## config.mk

```make
export PLATFORM = asap7
export DESIGN_NAME = updn_counter
export DESIGN_NICKNAME = d
export VERILOG_FILES = /design/src/rtl/updn_pkg.sv /design/src/rtl/updn_counter_bin2gray.sv /design/src/rtl/updn_counter.sv
export SDC_FILE = /design/constraint.sdc
export NUM_CORES = 1
export LEC_CHECK = 0
export ABC_AREA = 1
export ABC_CLOCK_PERIOD_IN_PS = 140
export BUFFER_PORTS_ARGS = -buffer_cell BUFx2_ASAP7_75t_R
export CAP_MARGIN = 0
export CORE_MARGIN = 2.5
export CORE_UTILIZATION = 45
export CORNER = BC
export CTS_CLUSTER_SIZE = 10
export DETAILED_ROUTE_END_ITERATION = 6
export PLACE_DENSITY = 0.75
export SLEW_MARGIN = 25
export SYNTH_ARGS = -nofsm -noshare
export SYNTH_HDL_FRONTEND = slang
export SYNTH_SLANG_ARGS = --single-unit
```

## constraint.sdc

```tcl
# times in ps, capacitances in fF
create_clock -name clk -period 140 [get_ports clk]
set_clock_uncertainty 10 [all_clocks]
set_input_delay 7 -clock clk [delete_from_list [all_inputs] [get_ports clk]]
set_output_delay 7 -clock clk [all_outputs]
set_load 2 [all_outputs]
```

## src/rtl/updn_pkg.sv

```systemverilog
// Shared constants for the up/down counter: mode encodings and default width.
package updn_pkg;

    localparam int unsigned DEFAULT_WIDTH = 4;

    localparam int unsigned GRAY_OFF = 0;
    localparam int unsigned GRAY_ON  = 1;

    localparam int unsigned SAT_WRAP = 0;
    localparam int unsigned SAT_HOLD = 1;

    localparam int unsigned MIN_WIDTH = 2;
    localparam int unsigned MAX_WIDTH = 32;

endpackage

```

## src/rtl/updn_counter_bin2gray.sv

```systemverilog
// Combinational binary-to-Gray encoder.
module bin2gray #(
    parameter int unsigned WIDTH = 4
) (
    input  logic [WIDTH-1:0] bin,
    output logic [WIDTH-1:0] gray_c
);

    assign gray_c = bin ^ (bin >> 1);

endmodule

```

## src/rtl/updn_counter.sv

```systemverilog
// Modulo-(MAX_VAL+1) up/down counter with load, wrap or saturate, optional
// Gray output, a terminal-count pulse and a sticky boundary flag.
module updn_counter
    import updn_pkg::*;
#(
    parameter int unsigned WIDTH    = DEFAULT_WIDTH,
    parameter int unsigned MAX_VAL  = 32'((64'(1) << WIDTH) - 64'(1)),
    parameter int unsigned GRAY     = GRAY_OFF,
    parameter int unsigned SATURATE = SAT_WRAP
) (
    input  logic             clk,
    input  logic             rst,
    input  logic             en,
    input  logic             up,
    input  logic             load,
    input  logic [WIDTH-1:0] load_val,
    output logic [WIDTH-1:0] count,
    output logic [WIDTH-1:0] count_bin,
    output logic             tc,
    output logic             ovf
);

    localparam longint unsigned FULL_SCALE = (64'(1) << WIDTH) - 64'(1);
    localparam logic [WIDTH-1:0] MAXV      = WIDTH'(MAX_VAL);

    // Elaboration-time parameter legality check.
    if (WIDTH < MIN_WIDTH || WIDTH > MAX_WIDTH) begin : g_bad_width
        $error("updn_counter: WIDTH=%0d outside %0d..%0d", WIDTH, MIN_WIDTH, MAX_WIDTH);
    end
    if (MAX_VAL == 0 || 64'(MAX_VAL) > FULL_SCALE) begin : g_bad_max
        $error("updn_counter: MAX_VAL=%0d outside 1..2**WIDTH-1", MAX_VAL);
    end

    logic [WIDTH-1:0] bin_next;
    logic [WIDTH-1:0] gray_next;
    logic             tc_next;
    logic             ovf_next;
    logic             at_top;
    logic             at_bottom;

    assign at_top    = (count_bin >= MAXV);
    assign at_bottom = (count_bin == '0);

    // Next-state: load beats enable; a boundary step wraps or holds and flags.
    always_comb begin
        bin_next = count_bin;
        tc_next  = 1'b0;
        ovf_next = ovf;
        if (load) begin
            bin_next = (load_val > MAXV) ? MAXV : load_val;
            ovf_next = 1'b0;
        end else if (en) begin
            if (up) begin
                if (at_top) begin
                    bin_next = (SATURATE == SAT_HOLD) ? MAXV : '0;
                    tc_next  = 1'b1;
                    ovf_next = 1'b1;
                end else begin
                    bin_next = count_bin + WIDTH'(1);
                end
            end else begin
                if (at_bottom) begin
                    bin_next = (SATURATE == SAT_HOLD) ? '0 : MAXV;
                    tc_next  = 1'b1;
                    ovf_next = 1'b1;
                end else begin
                    bin_next = count_bin - WIDTH'(1);
                end
            end
        end
    end

    // Gray code is taken from the next value so count and count_bin align.
    bin2gray #(
        .WIDTH (WIDTH)
    ) u_bin2gray (
        .bin    (bin_next),
        .gray_c (gray_next)
    );

    always_ff @(posedge clk) begin
        if (rst) begin
            count_bin <= '0;
            count     <= '0;
            tc        <= 1'b0;
            ovf       <= 1'b0;
        end else begin
            count_bin <= bin_next;
            count     <= (GRAY == GRAY_ON) ? gray_next : bin_next;
            tc        <= tc_next;
            ovf       <= ovf_next;
        end
    end

endmodule

```

**After elaboration in Yosys (flattened, before gate mapping)**

Index checks and enable logic that the tools add are counted.

- $add $sub $neg: 2
- Order comparisons: 1
- Equal/unequal tests: 1
- Mux-type cells: 11
- Bitwise gates (word level): 1
- Reductions and logical operators: 6

Operator list:

| cell | count |
|---|---|
| 4-bit 2-to-1 mux | 5 |
| 1-bit 2-to-1 mux | 6 |
| 4-bit by 1-bit adder with 4-bit output, second input constant | 1 |
| 4-bit >= comparator, second input constant | 1 |
| 4-bit logical NOT | 1 |
| 2-bit nonzero test | 2 |
| 4-bit by 1-bit subtractor with 4-bit output, second input constant | 1 |
| 3-bit AND reduction | 1 |
| 3-bit OR reduction | 1 |
| 2-bit by 1-bit inequality test with 1-bit output, second input constant | 1 |
| 2-bit OR reduction | 1 |
| 1-bit NOT | 1 |

- Bits in registers: 6
- Input port bits: 9
- Output and inout port bits: 10
- Word-level logic and storage cells: 25

**Logic depth before layout (Yosys ltp)**

- Word-level depth: 5
- Mapped depth: 7
- Mapped depth without buffers: 6

**Least setup slack after synthesis**

Ideal clock, no wire load.

- Path type: register -> register
- Start: register count_bin[0]
- End: register count_bin[1]
- Setup time: 15.0 ps
- Arrival time: 131.3 ps
- Data required time: 115.0 ps
- Setup slack: -16.3 ps
- Cell stages (with the launch flop): 6
- Buffers on the path: 0
- Period minus slack after synthesis: 156.3 ps
- Cells stage by stage: DFFHQNx1 -> NOR2x2 -> NAND2x2 -> AND2x4 -> OA21x2 -> OA21x2

- Cells in the longest elaborated chain, start to end: 5
- Elaborated cells on any way between the ends: 9
- Those cells by class: add/sub (2); order compare (1); mux (5); reduce/logical (1)

Ends and longest elaborated chain:

| element | RTL line | text |
|---|---|---|
| start: declaration | updn_counter.sv:18 | `output logic [WIDTH-1:0] count_bin,` |
| start signal: assignment | updn_counter.sv:88 | `count_bin <= bin_next;` |
| 4-bit by 1-bit subtractor with 4-bit output (tied with other cells) | updn_counter.sv:67 | `bin_next = count_bin - WIDTH'(1);` |
| 4-bit 2-to-1 mux (on tied branches) | updn_counter.sv:62, updn_counter.sv:54 |  |
| 4-bit 2-to-1 mux * | updn_counter.sv:53 | `if (up) begin` |
| 4-bit 2-to-1 mux * | updn_counter.sv:52 | `end else if (en) begin` |
| 4-bit 2-to-1 mux * | updn_counter.sv:49 | `if (load) begin` |

Every way passes the cells marked *; elsewhere a longest branch is shown, timed or not. The select of a mux whose other input is x is not followed.
A chain may end at the register's enable or synchronous reset.

==> summary.txt <==
==============================================================================
Via count normalized by instance count ..........................         4.97
Routed M2 length ................................................        58 um
Area of the mapped netlist ......................................   7.57 sq um
CTS HTree Levels ................................................            1
Aggregate routed wire length ....................................       182 um
Leakage power total .............................................      7.45 nW
Insertion delay of the later-clocked pin in the worst-skew pair .        27 ps
Hold slack ......................................................      2.68 ps
Clock-pin transition on the worst setup and hold timing paths ...        11 ps
Final hold violation count ......................................            0
Fraction of the cycle the final worst path needs ................         104%
Final critical delay including setup and external delays ........       146 ps
Residual overflow from global routing ...........................            0
Number of sinks on the clock net ................................            6
Post-detailed-placement half-perimeter wirelength ...............       146 um
Fmax ............................................................     6850 MHz
Post-DR wirelength/cell .........................................      1.48 um
Die ar. .........................................................   82.8 sq um
Share of post-route cells with drive strength above 1 ...........        65.3%
Cell Rows .......................................................           14
Internal Pwr Total ..............................................       154 uW
Count of state elements after synthesis .........................            6
Final Slew Violations ...........................................            0
Type of the worst min-delay path ................................ input pin to flop
Core area .......................................................   15.3 sq um
Worst-case vdd ir drop ..........................................      5.96 mV
Antenna diode count .............................................            0
Antenna-violating nets left .....................................            0
Worst reg-to-reg setup slack ....................................        -5 ps
Wire length on M3 ...............................................        84 um
Remaining max-slew budget at the tightest pin ...................        89.5%
Starting density of the core ....................................        49.4%
Required time of the critical path ..............................       123 ps
Worst path arrival time .........................................       129 ps
Instance area at placement ......................................   9.78 sq um
Final cell area excluding filler cells ..........................   11.5 sq um
Via count of the first global-routing pass ......................          646
Maximum fanout encountered on the critical timing path ..........            3
Final #Nets .....................................................          105
Last weighted congestion value of the routability-driven placer .        0.473
Summed negative setup slack over all endpoints ..................     -36.4 ps
Combinational power share .......................................        39.9%
Instance count of the mapped netlist ............................           61
Total clock buffers created by CTS ..............................            3
Most common cell after layout, fill and taps aside ..............        BUFx2
Class of the most critical setup path ........................... flop to output pin
Layout fillers ..................................................           88
Die extent in y .................................................      9.10 um
Largest net degree at the start of global routing ...............            8
Top routing layer in use ........................................           M5
Die Wd ..........................................................      9.10 um
Clock tree root buffer cell .....................................        BUFx2
RSZ-0062 raised after global routing ............................          yes
Vias ............................................................          611
Number of ports placed on the die boundary ......................           19
Power share of the sequential group .............................        32.4%
Layout overhead on the synthesized area .........................        51.8%
Net Sw Power ....................................................      78.0 uW
CTS tree ........................................................         done
GRT Overall Usage ...............................................        2.83%
Clock share of power ............................................        27.7%
Number of design rule violations left after detail routing ......            0
Setup slack of the critical path after layout ...................     -5.98 ps
Number of endpoints failing setup at the final stage ............            8
Bufs on Longest Clock Path ......................................            2
Maxcap violations ...............................................            0
Commonest cells after routing, fill and taps aside .............. BUFx2 (29), BUFx6f (8), INVx1 (6), OAI21x1 (6), AOI21x1 (5)
Routed length on M4 .............................................        22 um
Pre-CTS setup slack .............................................     -7.42 ps
Portion of the post-synthesis area used by sequential elements ..        23.1%
Length of the first detailed-routing pass in iterations .........            2
Distinct cell type count after synthesis ........................           24
Net Count, Synth ................................................           70
Iteration-0 DRC count of the detailed router ....................            7
First-pass GRT wire length ......................................       281 um
Switching share of total power ..................................        33.6%
Count of input and output buffers ...............................           18
Critical Path Start Type ........................................         flop
Synth Warn # ....................................................            1
Worst slew pin tran .............................................      33.6 ps
Violations in the final reports ................................. setup timing
Syn avg cell area ...............................................  0.124 sq um
Util after Layout ...............................................        75.0%
Type of element capturing the critical path .....................   output pin
Run status ...................................................... complete, but fails checks
Power per Cell Area ............................................. 20,200 mW/mm^2
==============================================================================
routing by layer:
| layer | GRT usage [%] | vias up |
|---|---|---|
| M6 | 0 | 0 |
| M4 | 1.77 | 13 |
| M1 | - | 260 |
| M2 | 4.58 | 310 |
| M7 | 0 | - |
| M5 | 1.95 | 0 |
| M3 | 5.63 | 28 |
sequential cells by signal (all words and copies together), names as in the netlist:
signal	cells
count_bin	4
ovf	1
tc	1
metrics by stage:
step                      total power, mW  instances
after floorplan                     0.133         61
after global placement              0.152        107
after detailed placement            0.153        107
after CTS                           0.231        121
after global routing                0.240        123
final                               0.232        123
cell usage after synthesis (all sizes together):
library cell / instances / area share [%]
AO21: 2 / 2.5
OA21: 3 / 4.0
AND2: 2 / 3.1
OAI21: 6 / 9.2
DFFHQN: 6 / 23
AOI211: 1 / 2.3
BUF: 7 / 8.1
NAND3: 2 / 6.0
INV: 10 / 6.9
AOI21: 5 / 7.7
OR2: 1 / 1.2
AOI22: 2 / 3.9
NAND2: 5 / 7.3
NOR2: 7 / 11
AO22: 2 / 3.5
area by class of cell:
class / count / area, sq um / area share [%]
Timing Repair Buffer: 37 / 3.34 / 29.1
Inverter: 10 / 0.569 / 4.95
Clock buffer: 4 / 0.292 / 2.54
Sequential cell: 6 / 1.78 / 15.5
Multi-Input combinational cell: 38 / 4.69 / 40.9
Tap cell: 28 / 0.816 / 7.11
worst max-delay path, stage by stage, from the launching register on:
cell and delay (ps):
DFFHQNx2 53, BUFx6f 19, INVx4 5, BUFx6f 12
BUFx6f 11
path summary, 6_finish.rpt:
| check | depth (start not counted) | to | from |
|---|---|---|---|
| hold / removal | 4 | count_bin[0] | rst |
| setup reg to reg | 5 | ovf | count_bin[0] |
| setup / recovery | 4 | count[0] | count_bin[0] |
| hold reg to reg | 3 | ovf | ovf |
cells by family (layout without fill, tap and decap cells):
family          Yosys count  in the layout  synth area share, %
simple gates             17             17                 28.7
flops                     6              6                 23.1
buf+inv                  17             51                 15.0
compound gates           21             21                 33.1
what timing repair did:
item	CTS	global route
gates resized for setup	15	1
endpoints found under the setup margin	8	10
pin swaps	1	4
gates cloned	0	0
hold endpoints to repair	6	1
hold buffers	10	1
setup buffers	0	1
power by group through the flow:
stage | sequential (mW) | combinational (mW) | clock [mW]
after floorplan | 0.0768 | 0.0562 | 0
after global placement | 0.0766 | 0.0757 | 0
after detailed placement | 0.0767 | 0.0763 | 0
after CTS | 0.0752 | 0.0914 | 0.0648
after global routing | 0.0752 | 0.0961 | 0.0683
final | 0.0751 | 0.0925 | 0.0642
Note: power is estimated with default switching activity, not from simulation.
